===== config.mk =====
export PLATFORM = ihp-sg13g2
export DESIGN_NAME = reaction_ctrl
export DESIGN_NICKNAME = d
export VERILOG_FILES = /design/src/rtl/reaction_pkg.sv /design/src/rtl/reaction_ctrl_unit_prescaler.sv /design/src/rtl/reaction_ctrl.sv
export SDC_FILE = /design/constraint.sdc
export NUM_CORES = 1
export LEC_CHECK = 0
export ABC_CLOCK_PERIOD_IN_PS = 1300
export BUFFER_PORTS_ARGS = -buffer_cell sg13g2_buf_4
export CAP_MARGIN = 20
export CORE_MARGIN = 20
export CORE_UTILIZATION = 45
export DETAILED_ROUTE_END_ITERATION = 10
export PLACE_DENSITY = 0.68
export SETUP_SLACK_MARGIN = 0.4
export SYNTH_ARGS = -nofsm -noshare
export SYNTH_HDL_FRONTEND = slang
export SYNTH_SLANG_ARGS = --single-unit
export TNS_END_PERCENT = 30

===== constraint.sdc =====
create_clock -name clk -period 1.3 [get_ports clk]
set_input_delay 0.195 -clock clk [delete_from_list [all_inputs] [get_ports clk]]
set_output_delay 0.195 -clock clk [all_outputs]
set_load 0.02 [all_outputs]

===== src/rtl/reaction_pkg.sv =====
// Shared types and constants for the reaction timer control path.
// State encoding, datapath widths and default timing parameters.
package reaction_pkg;

  localparam int RT_W        = 14;
  localparam int RND_W       = 5;
  localparam int UNIT_MS_D   = 100;
  localparam int MIN_UNITS_D = 10;
  localparam int MAX_RT_MS_D = 9999;

  typedef enum logic [2:0] {
    IDLE  = 3'd0,
    WAIT  = 3'd1,
    GO    = 3'd2,
    DONE  = 3'd3,
    EARLY = 3'd4
  } state_t;

endpackage


===== src/rtl/reaction_ctrl_unit_prescaler.sv =====
// Divides the millisecond tick down to one pulse per delay unit.
// Held at zero by clear so every delay starts on a unit boundary.
module unit_prescaler #(
  parameter int UNIT_MS = 100
) (
  input  logic clk,
  input  logic reset,
  input  logic clear,
  input  logic tick_ms,
  output logic unit_tick
);

  localparam int SW = (UNIT_MS > 1) ? $clog2(UNIT_MS) : 1;
  localparam logic [SW-1:0] LAST = SW'(UNIT_MS - 1);

  logic [SW-1:0] sub;

  assign unit_tick = tick_ms && (sub == LAST);

  // Count ms ticks within the current unit, wrapping on the last one.
  always_ff @(posedge clk) begin
    if (reset || clear) begin
      sub <= '0;
    end else if (tick_ms) begin
      sub <= unit_tick ? '0 : sub + 1'b1;
    end
  end

endmodule


===== src/rtl/reaction_ctrl.sv =====
// Reaction timer control FSM: random pre-delay, GO lamp, and
// millisecond reaction measurement with early/timeout flags.
module reaction_ctrl
  import reaction_pkg::*;
#(
  parameter int UNIT_MS   = UNIT_MS_D,
  parameter int MIN_UNITS = MIN_UNITS_D,
  parameter int MAX_RT_MS = MAX_RT_MS_D
) (
  input  logic             clk,
  input  logic             reset,
  input  logic             tick_ms,
  input  logic             start,
  input  logic             stop,
  input  logic [RND_W-1:0] rnd,
  output logic             led,
  output logic             busy,
  output logic [RT_W-1:0]  rt_ms,
  output logic             valid,
  output logic             early,
  output logic             timeout
);

  localparam logic [RT_W-1:0] MAX_RT = RT_W'(MAX_RT_MS);

  state_t          state;
  logic [6:0]      units;
  logic [RT_W-1:0] cnt;
  logic            unit_tick;
  logic            clr;

  assign clr = (state != WAIT);

  unit_prescaler #(
    .UNIT_MS (UNIT_MS)
  ) u_pre (
    .clk       (clk),
    .reset     (reset),
    .clear     (clr),
    .tick_ms   (tick_ms),
    .unit_tick (unit_tick)
  );

  // Main FSM with registered Moore outputs and the rt counter.
  always_ff @(posedge clk) begin
    if (reset) begin
      state   <= IDLE;
      units   <= '0;
      cnt     <= '0;
      led     <= 1'b0;
      busy    <= 1'b0;
      rt_ms   <= '0;
      valid   <= 1'b0;
      early   <= 1'b0;
      timeout <= 1'b0;
    end else begin
      case (state)
        IDLE, DONE, EARLY: begin
          if (start) begin
            units   <= 7'(MIN_UNITS) + 7'(rnd);
            valid   <= 1'b0;
            early   <= 1'b0;
            timeout <= 1'b0;
            busy    <= 1'b1;
            state   <= WAIT;
          end
        end
        WAIT: begin
          if (stop) begin
            early <= 1'b1;
            busy  <= 1'b0;
            state <= EARLY;
          end else if (unit_tick) begin
            units <= units - 7'd1;
            if (units == 7'd1) begin
              cnt   <= '0;
              led   <= 1'b1;
              state <= GO;
            end
          end
        end
        GO: begin
          if (stop) begin
            rt_ms <= cnt;
            valid <= 1'b1;
            led   <= 1'b0;
            busy  <= 1'b0;
            state <= DONE;
          end else if (tick_ms) begin
            if (cnt == MAX_RT - 1'b1) begin
              cnt     <= MAX_RT;
              rt_ms   <= MAX_RT;
              valid   <= 1'b1;
              timeout <= 1'b1;
              led     <= 1'b0;
              busy    <= 1'b0;
              state   <= DONE;
            end else begin
              cnt <= cnt + 1'b1;
            end
          end
        end
        default: begin
          led   <= 1'b0;
          busy  <= 1'b0;
          state <= IDLE;
        end
      endcase
    end
  end

endmodule

; Word level (Yosys, flattened, before mapping)
; Index checks and enable logic that the tools add are counted.
[classes]
n_eq_ne = 20
n_mux = 42
n_bitwise = 1
add_sub_neg = 4
reduce_logical = 18
[ops]
columns = operator, count
row1 = two-way mux 14 bit, 9
row2 = two-way mux 7 bit, 4
row3 = one-hot mux 14 bit (2 select lines), 1
row4 = two-way mux 3 bit, 7
row5 = adder 14 x 1 -> 14 bit (second input constant), 1
row6 = == test 14 bit (second input constant), 1
row7 = two-way mux 1 bit, 14
row8 = != test 2 bit (second input constant), 7
row9 = one-hot mux 7 bit (2 select lines), 1
row10 = AND reduction 4 bit, 3
row11 = AND reduction 6 bit, 2
row12 = AND reduction 5 bit, 2
row13 = nonzero test 2 bit, 5
row14 = != test 3 bit (second input constant), 3
row15 = one-hot mux 3 bit (3 select lines), 1
row16 = adder 7 x 1 -> 7 bit (second input constant), 1
row17 = == test 7 x 1 -> 1 bit (second input constant), 1
row18 = == test 7 bit (second input constant), 1
row19 = subtractor 7 x 1 -> 7 bit (second input constant), 1
row20 = adder 4 x 5 -> 6 bit (first input constant), 1
row21 = == test 3 x 2 -> 1 bit (second input constant), 2
row22 = one-hot mux 1 bit (2 select lines), 3
row23 = one-hot mux 1 bit (3 select lines), 2
row24 = AND reduction 3 bit, 2
row25 = other kinds (10), 10
[totals]
word_cells = 95
out_inout_bits = 19
inputBits = 10
ff_bits = 50

; Logic depth before layout (Yosys ltp)
; Gate-level depths: netlist of run 1.
[depth]
word_depth = 5
mapped_depth = 7
mapped_depth_nobuf = 5

; Hierarchy
; Synthesis of run 1 repeated with hierarchy kept, for this count alone.
[unflattened]
hier_cells = 308
area_unflattened_um2 = 5015.0
[modules_own_cells]
columns = module, area_per_inst_um2, n_inst, cells_each, seq_area_each_um2
row1 = reaction_ctrl, 4360.0, 1, 268, 2106.5
row2 = unit_prescaler, 655.0, 1, 40, 342.9

; Worst setup path before layout of run 1
; Ideal clock, no wire load.
[synth_path]
path_kind = register to register
startpoint = register u_pre.sub[2]
endpoint = register cnt[2]
required_time_ps = 1175
period_less_slack_ps = 1148
arrival_time_ps = 1024
path_buffers = 0
slack_ps = 152
stages_incl_launch_ff = 6
setup_ps = 125
cell_sequence = dfrbpq_1 -> nor3_2 -> nand4_1 -> o21ai_1 -> nand4_1 -> a21oi_1
[synth_between]
elab_chain_len = 4
[synth_lines]
columns = item, line
row1 = start: declaration, reaction_ctrl_unit_prescaler.sv:16  ; logic [SW-1:0] sub;
row2 = start signal: assignment, reaction_ctrl_unit_prescaler.sv:25  ; sub <= unit_tick ? '0 : sub + 1'b1;
row3 = == test 7 bit, reaction_ctrl_unit_prescaler.sv:18  ; assign unit_tick = tick_ms && (sub == LAST);
row4 = logical AND 1 bit, reaction_ctrl_unit_prescaler.sv:18
row5 = != test 2 x 1 -> 1 bit (no line), --
row6 = AND reduction 6 bit (no line), --
row7 = end signal: assignment, reaction_ctrl.sv:99  ; cnt <= cnt + 1'b1;
row8 = end: declaration, reaction_ctrl.sv:28  ; logic [RT_W-1:0] cnt;
; No other way between the ends.
; A chain may end at the register's enable or synchronous reset.

; Worst setup path in the final report of run 1
[layout_path]
startpoint = register u_pre.sub[4]
endpoint = register cnt[9]
; Same word-level chain as after synthesis.

==> results of run 1 <==
==> synthesized netlist by cell type (5+ instances only) <==
| library cell | number |
|---|---|
| or3_1 | 6 |
| nor3_1 | 9 |
| and4_1 | 6 |
| nor2_1 | 23 |
| nand3_1 | 12 |
| a21o_1 | 5 |
| o21ai_1 | 42 |
| and2_1 | 7 |
| inv_1 | 24 |
| nand2_1 | 30 |
| nand4_1 | 12 |
| a221oi_1 | 9 |
| nand2b_1 | 6 |
| buf_1 | 10 |
| nor2b_1 | 8 |
| a21oi_1 | 37 |
| dfrbpq_1 | 50 |
| xnor2_1 | 6 |
==> path summary, 6_finish.rpt <==
path,from,depth (start not counted),end
setup / recovery,u_pre.sub[4]$_SDFFE_PP0P_,7,cnt[9]$_SDFFE_PP0P_
hold / removal,reset,4,led$_SDFFE_PP0P_
setup reg to reg,u_pre.sub[4]$_SDFFE_PP0P_,7,cnt[9]$_SDFFE_PP0P_
hold reg to reg,early$_SDFFE_PP0P_,2,early$_SDFFE_PP0P_
==> flip-flops by register name, indices dropped and copies added (netlist names) <==
register / cells
led: 1
u_pre.sub: 7
timeout: 1
early: 1
valid: 1
busy: 1
cnt: 14
state: 3
units: 7
rt_ms: 14
==> layout make-up <==
| cell class | instances | share of cell area (%) |
|---|---|---|
| clock buffer | 9 | 1.95 |
| multi-input combinational | 242 | 36.6 |
| timing repair buffer | 107 | 16.8 |
| sequential | 50 | 36.9 |
| inverter | 24 | 1.95 |
| tie | 50 | 5.40 |
| clock inverter | 6 | 0.486 |
==> power groups by stage <==
stage / sequential [mW] / combinational, mW / clock, mW
CTS: 2.22 / 0.544 / 0.650
finish: 2.23 / 0.564 / 0.617
global route: 2.23 / 0.619 / 0.707
global placement: 2.25 / 0.474 / 0
floorplan: 2.25 / 0.296 / 0
detailed placement: 2.25 / 0.482 / 0
==> metal layers <==
layer	GRT usage [%]	up-vias	part of all wire, %
Metal1	-	1478	-
Metal2	16.2	1205	53
Metal3	10.5	47	44
Metal4	0.0866	0	2.6
Metal5	0	-	0
==> metrics by stage <==
step / instances / worst slack [ns] / util, % / power, mW
floorplan: 379 / 0.202 / - / 2.55
global placement: 437 / 0.0846 / 56.4 / 2.72
detailed placement: 437 / 0.0349 / 56.4 / 2.73
CTS: 471 / 0.111 / 60.4 / 3.42
global route: 488 / 0.0532 / 62.3 / 3.55
finish: 488 / 0.121 / 62.3 / 3.41
==> timing repair <==
item                       in CTS  in global routing
setup buffers                  19                 17
pin swaps                      20                 29
hold buffers                    0                  0
hold endpoints to repair        0                  0
setup endpoints to repair      47                 49
resized for setup              22                 18
==> critical path, cell delays in order, from the launching register on <==
cell and delay (ns):
dfrbpq_2 0.20, nor3_2 0.15, nand4_1 0.16, buf_1 0.11, o21ai_1 0.10, buf_2 0.14
nand3b_1 0.11, a21oi_1 0.08
==> cells by family after synthesis <==
group	Yosys count	share of synthesized area, %
AND/OR/NAND/NOR	135	25.1
buffers and inverters	37	4.56
AO/OA/AOI/OAI	97	18.9
other	1	0.144
XOR/XNOR	10	2.87
flip-flops	50	48.5
==> impl_metrics.env, run 1 <==
export IMPL_outcome="finished clean"
export IMPL_cap_violations=0
export IMPL_dp_hpwl_um=7530
export IMPL_slew_headroom_pct=89.4
export IMPL_clock_latency_ns=0.24
export IMPL_clkTransAtPathRegs_ns=0.05
export IMPL_taps=0
export IMPL_viasPerCell=5.59
export IMPL_ant_nets=0
export IMPL_seq_power_share_pct=65.4
export IMPL_intPower_mw=2.70
export IMPL_yosys_top_cells_area="dfrbpq_1, o21ai_1, a21oi_1, nand2_1, nor2_1"
export IMPL_synth_avg_cell_area_um2=15.3
export IMPL_yosys_area_top_type_share_pct=48.5
export IMPL_drive_above_1_share_pct=18.6
export IMPL_numCtsBuffers=9
export IMPL_netSwitchingFraction_pct=20.7
export IMPL_leakage_nw=281
export IMPL_gp_congestion=0.491
export IMPL_drc=0
export IMPL_end_kind="flip-flop"
export IMPL_seqCellArea_um2=2480
export IMPL_r2r_setup_slack_ns=0.12
export IMPL_rows=27
export IMPL_antenna_found_initial=0
export IMPL_pwr_share_clk_pct=18.1
export IMPL_die_area_um2=21300
export IMPL_drt_pass1_iter_count=4
export IMPL_final_common_cell="buf_1"
export IMPL_dieHeight_um=146
export IMPL_routedWlPerCell_um=20.9
export IMPL_crit_required_ns=1.41
export IMPL_post_route_period_util_pct=90.7
export IMPL_critPathLaunchType="flip-flop"
export IMPL_skew_ns=0.00740
export IMPL_ys_flop_type="dfrbpq_1"
export IMPL_core_area_um2=10800
export IMPL_path_class="reg2reg"
export IMPL_io_buffer_count=28
export IMPL_setup_viol=0
export IMPL_wl_metal3_um=4500
export IMPL_fill_cells=602
export IMPL_hold_path_class="in2reg"
export IMPL_dr_wl_metal4_um=264
export IMPL_stdcell_area_um2=6720
export IMPL_htree_levels=3
export IMPL_cts_root_buf="buf_4"
export IMPL_track_usage_pct=6.51
export IMPL_drv_fanout=0
export IMPL_initial_utilization_pct=46.9
export IMPL_rsz0062_at_grt="yes"
export IMPL_critical_path_max_fanout=6
export IMPL_synth_top_area_cell="dfrbpq_1"
export IMPL_post_route_min_period_ns=1.18
export IMPL_grt_ovfl_total=0
export IMPL_synthDistinctLibCells=32
export IMPL_grt_pass1_vias=2668
export IMPL_multiInputGateArea_um2=2460
export IMPL_wirelength_metal2_um=5430
export IMPL_p_per_area_nw_per_um2=508
export IMPL_finalHoldViolCount=0
export IMPL_cts_tree="done"
export IMPL_hold_slack_ns=0.166
export IMPL_tns_ns=0
export IMPL_cp_data_arrival_time_ns=1.29
export IMPL_drt_iter0_drc=163
export IMPL_syn_cell_area_um2=5050
export IMPL_grt_pass1_wl_um=16100
export IMPL_yosysWarnings=1
export IMPL_cts_sinks=50
export IMPL_syn_inst=330
export IMPL_worstMarginPinSlew_ns=0.266
export IMPL_routed_wirelength_um=10200
export IMPL_die_w_um=146
export IMPL_fmax_mhz=848
export IMPL_vias=2730
export IMPL_fin_nets=494
export IMPL_comb_power_share_pct=16.5
export IMPL_power_switching_uw=705
export IMPL_num_antenna_cells=0
export IMPL_placed_area_um2=6080
export IMPL_synth_seq_cells=50
export IMPL_clock_path_buffers=2
export IMPL_ir_drop_mv=5.33
export IMPL_io_pins=29
export IMPL_drv_slew=0
export IMPL_grt_max_degree=9
export IMPL_most_common_layout_cells="buf_1, tiehi, o21ai_1"
export IMPL_seq_area_frac_synth_pct=48.5
export IMPL_area_delta_synth_final_pct=32.9
No activity file was read; power rests on OpenSTA's default activity.
==> inputs of run 2 (changes only) <==
--- a/config.mk
+++ b/config.mk
@@ -8,10 +8,12 @@
 export ABC_CLOCK_PERIOD_IN_PS = 1300
 export BUFFER_PORTS_ARGS = -buffer_cell sg13g2_buf_4
 export CAP_MARGIN = 20
+export CELL_PAD_IN_SITES_DETAIL_PLACEMENT = 0
+export CELL_PAD_IN_SITES_GLOBAL_PLACEMENT = 2
 export CORE_MARGIN = 20
-export CORE_UTILIZATION = 45
+export CORE_UTILIZATION = 39
 export DETAILED_ROUTE_END_ITERATION = 10
-export PLACE_DENSITY = 0.68
+export PLACE_DENSITY = 0.85
 export SETUP_SLACK_MARGIN = 0.4
 export SYNTH_ARGS = -nofsm -noshare
 export SYNTH_HDL_FRONTEND = slang
==> run 2 against run 1 <==
Largest power group unchanged. Core utilization decreased by 8.6 points. Fmax decreased by 0.67%. Sequential power about the same. Via count decreased by 0.66%. Clock power increased by 2%. Routed wire length increased by 0.77%. Sequential cell count unchanged. Sequential share of layout area increased by 0.17 points. Hold slack got worse by 0.063 ns. Cell count increased by 1.0%.
==> impl_metrics.env, run 2 (synthesis gave the netlist of run 1 again) <==
export IMPL_routed_wirelength_um=10300
export IMPL_vias=2712
export IMPL_reg_top3="cnt: 14 flops, rt_ms: 14 flops"
export IMPL_crit_path_frequent_cell="nand4_1"
export IMPL_area_delta_synth_final_pct=32.1
export IMPL_grt_pass1_vias=2780
export IMPL_dr_wl_metal4_um=173
export IMPL_antenna_found_initial=0
export IMPL_core_area_um2=12400
export IMPL_io_buffer_count=28
export IMPL_dp_hpwl_um=7840
export IMPL_crit_required_ns=1.42
export IMPL_finalHoldViolCount=0
export IMPL_viasPerCell=5.50
export IMPL_rsz0062_at_grt="yes"
export IMPL_drt_iter0_drc=175
export IMPL_leakage_nw=382
export IMPL_clock_latency_ns=0.23
export IMPL_clkTransAtPathRegs_ns=0.05
export IMPL_rows=29
export IMPL_cts_root_buf="buf_4"
export IMPL_finalPower_mw=3.41
export IMPL_cp_cell_sequence="and3_1 -> nand4_1 -> o21ai_1 -> buf_2 -> nand4_1 -> a21oi_1"
export IMPL_crit_family="simple AND/OR/NAND/NOR gates"
export IMPL_initial_utilization_pct=40.7
export IMPL_clock_path_buffers=2
export IMPL_critPathSlowestCell="dfrbpq_1"
export IMPL_cp_slowest_stage_delay_ns=0.22
export IMPL_drv_slew=0
export IMPL_ir_drop_mv=6.84
export IMPL_fin_nets=498
export IMPL_die_w_um=154
export IMPL_die_area_um2=23700
export IMPL_seqCellArea_um2=2470
export IMPL_critPathLaunchType="flip-flop"
export IMPL_taps=0
export IMPL_post_route_period_util_pct=91.3
export IMPL_ant_nets=0
export IMPL_path_class="reg2reg"
export IMPL_wirelength_metal2_um=5410
export IMPL_num_antenna_cells=0
export IMPL_critical_path_max_fanout=6
export IMPL_hold_path_class="in2reg"
export IMPL_cap_violations=0
export IMPL_wl_metal3_um=4680
export IMPL_cp_data_arrival_time_ns=1.30
export IMPL_p_per_area_nw_per_um2=510
export IMPL_skew_ns=0.00680
export IMPL_setup_viol=0
export IMPL_slew_headroom_pct=91.4
export IMPL_grt_pass1_wl_um=16700
export IMPL_fill_cells=745
export IMPL_drive_above_1_share_pct=17.6
export IMPL_drt_pass1_iter_count=4
export IMPL_fmax_mhz=843
export IMPL_tns_ns=0
export IMPL_post_route_min_period_ns=1.19
export IMPL_grt_max_degree=9
export IMPL_track_usage_pct=6.09
export IMPL_htree_levels=3
export IMPL_multiInputGateArea_um2=2440
export IMPL_drc=0
export IMPL_gp_congestion=0.485
export IMPL_cts_sinks=50
export IMPL_io_pins=29
export IMPL_final_common_cell="buf_1"
export IMPL_grt_ovfl_total=0
export IMPL_cts_tree="done"
export IMPL_drv_fanout=0
export IMPL_most_common_layout_cells="buf_1, tiehi, o21ai_1"
export IMPL_numCtsBuffers=9
export IMPL_worstMarginPinSlew_ns=0.216
export IMPL_worstPathBufferInverterCount=1
export IMPL_dieHeight_um=154
export IMPL_outcome="finished clean"
export IMPL_routedWlPerCell_um=20.8
export IMPL_postCtsHoldBufs=0
export IMPL_end_kind="flip-flop"
## run 2: cell count changes in the layout (fill, tap and decap cells not counted), sizes merged
cell and delta:
buf +5
## run 2: path summary, 6_finish.rpt
path                                   from                     to  slack (ns)  depth (start not counted)
hold reg to reg          early$_SDFFE_PP0P_     early$_SDFFE_PP0P_        0.29                          2
hold / removal                        reset  state[0]$_SDFFE_PP0P_        0.10                          2
setup / recovery  u_pre.sub[0]$_SDFFE_PP0P_    cnt[2]$_SDFFE_PP0P_        0.11                          6
setup reg to reg  u_pre.sub[0]$_SDFFE_PP0P_    cnt[2]$_SDFFE_PP0P_        0.11                          6
## run 2: cell type report
type	count	area share, %
clock inverters	6	0.489
tie cells	50	5.44
inverters	24	1.96
multi-input cells	242	36.5
clock buffers	10	2.07
repair buffers	111	16.5
flip-flops and latches	50	37.0
## run 2: where the power goes
part,internal [mW],switching [mW]
Sequential,2.18,0.0381
Combinational,0.240,0.320
Clock,0.278,0.349
## run 2: timing repair
item                                    in CTS  in global routing
setup buffers                               25                  9
gates resized for setup                     19                  9
pin swaps                                   25                 14
endpoints found under the setup margin      49                 50
## run 2: layer usage
metal   global-route usage, %  part of all wire [%]
Metal2                   15.3                    53
Metal3                   9.71                    46
Metal4                      0                   1.7
Metal5                      0                     0
## run 2: per-stage QoR
stage                     hold WS [ns]  instances  area, um^2  utilization [%]  setup WS [ns]
final                            0.103        493        6680             53.8          0.113
after global routing            0.0803        493        6680             53.8         0.0479
after CTS                       0.0916        484        6570             52.9          0.134
after detailed placement         0.281        443        6130             49.4         0.0605
after global placement           0.276        443        6130             49.4         0.0485
after floorplan                  0.280        379        5470                -          0.202
==> inputs of run 3 (changes only) <==
--- a/config.mk
+++ b/config.mk
@@ -5,7 +5,7 @@
 export SDC_FILE = /design/constraint.sdc
 export NUM_CORES = 1
 export LEC_CHECK = 0
-export ABC_CLOCK_PERIOD_IN_PS = 1300
+export ABC_CLOCK_PERIOD_IN_PS = 1290
 export BUFFER_PORTS_ARGS = -buffer_cell sg13g2_buf_4
 export CAP_MARGIN = 20
 export CELL_PAD_IN_SITES_DETAIL_PLACEMENT = 0
@@ -13,6 +13,7 @@
 export CORE_MARGIN = 20
 export CORE_UTILIZATION = 39
 export DETAILED_ROUTE_END_ITERATION = 10
+export HOLD_SLACK_MARGIN = 0.15
 export PLACE_DENSITY = 0.85
 export SETUP_SLACK_MARGIN = 0.4
 export SYNTH_ARGS = -nofsm -noshare
==> constraint.sdc (replaced) <==
create_clock -name clk -period 1.29 [get_ports clk]
set_input_delay 0.1935 -clock clk [delete_from_list [all_inputs] [get_ports clk]]
set_output_delay 0.1935 -clock clk [all_outputs]
set_load 0.02 [all_outputs]
==> run 3 against run 2 <==
Sequential share of layout area is 1.1 points lower. Fmax is 3.7% higher. Core utilization is 1.7 points higher. Final area is 3.2% higher. Clock power is 4.0% higher. Non-clock buffer count is 13 higher.
==> impl_metrics.env, run 3 (synthesis gave the netlist of run 1 again) <==
export IMPL_multiInputGateArea_um2=2470
export IMPL_grt_ovfl_total=0
export IMPL_holdPathStages=4
export IMPL_routed_wirelength_um=10700
export IMPL_r2r_start="cnt[12]$_SDFFE_PP0P_"
export IMPL_end_kind="flip-flop"
export IMPL_cap_violations=0
export IMPL_clock_path_buffers=2
export IMPL_hold_end="led$_SDFFE_PP0P_"
export IMPL_clock_latency_ns=0.25
export IMPL_r2r_setup_slack_ns=0.15
export IMPL_seq_power_share_pct=63.5
export IMPL_gp_congestion=0.490
export IMPL_pwr_share_clk_pct=18.5
export IMPL_taps=0
export IMPL_hold_path_startpoint="reset"
export IMPL_worstMarginPinSlew_ns=0.214
export IMPL_fmax_mhz=874
export IMPL_p_per_area_nw_per_um2=512
export IMPL_cts_sinks=50
export IMPL_setup_viol=0
export IMPL_hold_slack_ns=0.168
export IMPL_reg_top3="cnt: 14 flops, rt_ms: 14 flops"
export IMPL_fin_cells=506
export IMPL_grt_pass1_wl_um=16800
export IMPL_leakage_nw=374
export IMPL_fin_util_pct=55.5
export IMPL_r2r_end="busy$_SDFFE_PP0P_"
export IMPL_critPathSlowestCell="dfrbpq_2"
export IMPL_slew_headroom_pct=91.5
export IMPL_htree_levels=3
export IMPL_finalHoldViolCount=0
export IMPL_fill_cells=737
export IMPL_cp_data_arrival_time_ns=1.27
export IMPL_num_antenna_cells=0
export IMPL_die_w_um=154
export IMPL_clkTransAtPathRegs_ns=0.06
export IMPL_io_pins=29
export IMPL_cts_tree="done"
export IMPL_dp_cells=446
export IMPL_skew_ns=0.00950
export IMPL_track_usage_pct=6.13
export IMPL_drt_iter0_drc=196
export IMPL_antenna_found_initial=0
export IMPL_power_switching_uw=753
export IMPL_most_common_layout_cells="buf_1, tiehi, o21ai_1"
export IMPL_area_delta_synth_final_pct=36.3
export IMPL_worstPathBufferInverterCount=1
export IMPL_vias=2858
export IMPL_comb_power_share_pct=18.0
export IMPL_path_class="reg2reg"
export IMPL_final_common_cell="buf_1"
export IMPL_hold_path_class="in2reg"
export IMPL_drt_pass1_iter_count=4
export IMPL_crit_family="compound AO/OA/AOI/OAI gates"
export IMPL_drv_fanout=0
export IMPL_post_route_period_util_pct=88.7
export IMPL_routedWlPerCell_um=21.1
export IMPL_initial_utilization_pct=40.7
export IMPL_cp_slowest_stage_delay_ns=0.20
export IMPL_crit_required_ns=1.41
export IMPL_io_buffer_count=28
export IMPL_grt_pass1_vias=2817
export IMPL_drc=0
export IMPL_cp_cell_sequence="nor4_2 -> nand4_1 -> o21ai_1 -> buf_1 -> a21o_1 -> a22oi_1"
export IMPL_post_place_ws_ns=0.0374
export IMPL_dieHeight_um=154
export IMPL_core_area_um2=12400
export IMPL_fin_nets=511
export IMPL_critPathLaunchType="flip-flop"
export IMPL_ir_drop_mv=8.04
export IMPL_rsz0062_at_grt="yes"
export IMPL_seqCellArea_um2=2480
export IMPL_tns_ns=0
export IMPL_cts_root_buf="buf_4"
export IMPL_ant_nets=0
export IMPL_rows=29
export IMPL_dp_hpwl_um=7900
export IMPL_outcome="finished clean"
export IMPL_netSwitchingFraction_pct=21.4
export IMPL_reg2regPathDepth=6
export IMPL_die_area_um2=23700
export IMPL_viasPerCell=5.65
export IMPL_critical_path_max_fanout=3
export IMPL_drive_above_1_share_pct=19.8
export IMPL_grt_max_degree=9
export IMPL_drv_slew=0
export IMPL_layout_setup_ws_ns=0.146
export IMPL_numCtsBuffers=9
export IMPL_post_route_min_period_ns=1.14
export IMPL_intPower_mw=2.77
==> run 3: routing by layer <==
layer / global-route usage, % / part of all wire, % / wire, um / vias to the layer above
Metal1: - / - / - / 1508
Metal2: 15.1 / 51 / 5390 / 1269
Metal3: 9.99 / 46 / 4910 / 81
Metal4: 0 / 3.4 / 360 / 0
Metal5: 0 / 0 / 0 / -
==> run 3: timing repair <==
item                                    4_1_cts  5_1_grt
endpoints found under the setup margin       49       50
pin swaps                                    22       25
setup buffers                                28       13
hold buffers                                  3        0
endpoints found under the hold margin         4        0
resized for setup                            36       12
==> run 3: layout make-up <==
cell class,count,share of cell area (%)
inverters,24,1.90
tie cells,50,5.27
clock inverters,6,0.474
flip-flops and latches,50,36.0
multi-input cells,242,35.9
repair buffers,124,18.5
clock buffers,10,2.00
==> run 3: how the worst max path moves through the flow <==
stage / startpoint / end / slack, ns / depth (start not counted)
after detailed placement: units[1]$_SDFFE_PP0P_ / cnt[2]$_SDFFE_PP0P_ / 0.04 / 6
after CTS: cnt[8]$_SDFFE_PP0P_ / rt_ms[10]$_SDFFE_PP0P_ / 0.13 / 5
after global routing: cnt[6]$_SDFFE_PP0P_ / rt_ms[13]$_SDFFE_PP0P_ / 0.03 / 6
after floorplan: cnt[12]$_SDFFE_PP0P_ / rt_ms[0]$_SDFFE_PP0P_ / 0.19 / 5
after global placement: units[1]$_SDFFE_PP0P_ / cnt[2]$_SDFFE_PP0P_ / 0.05 / 6
final: cnt[12]$_SDFFE_PP0P_ / busy$_SDFFE_PP0P_ / 0.15 / 6
==> run 3: worst min-delay path, cell delays in order <==
cell and delay [ns]:
buf_4 0.08, a21oi_1 0.04, o21ai_1 0.04, a21oi_1 0.03
==> run 3: stage by stage <==
stage | area [um^2] | power (mW)
after floorplan | 5480 | 2.57
after global placement | 6140 | 2.77
after detailed placement | 6140 | 2.77
after CTS | 6720 | 3.51
after global routing | 6890 | 3.67
final | 6890 | 3.52
==> run 3: power by group through the flow <==
stage,registers [mW],logic [mW],clock network (mW)
detailed placement,2.26,0.506,0
global placement,2.26,0.508,0
floorplan,2.27,0.299,0
CTS,2.24,0.599,0.676
finish,2.24,0.633,0.652
global route,2.24,0.696,0.734
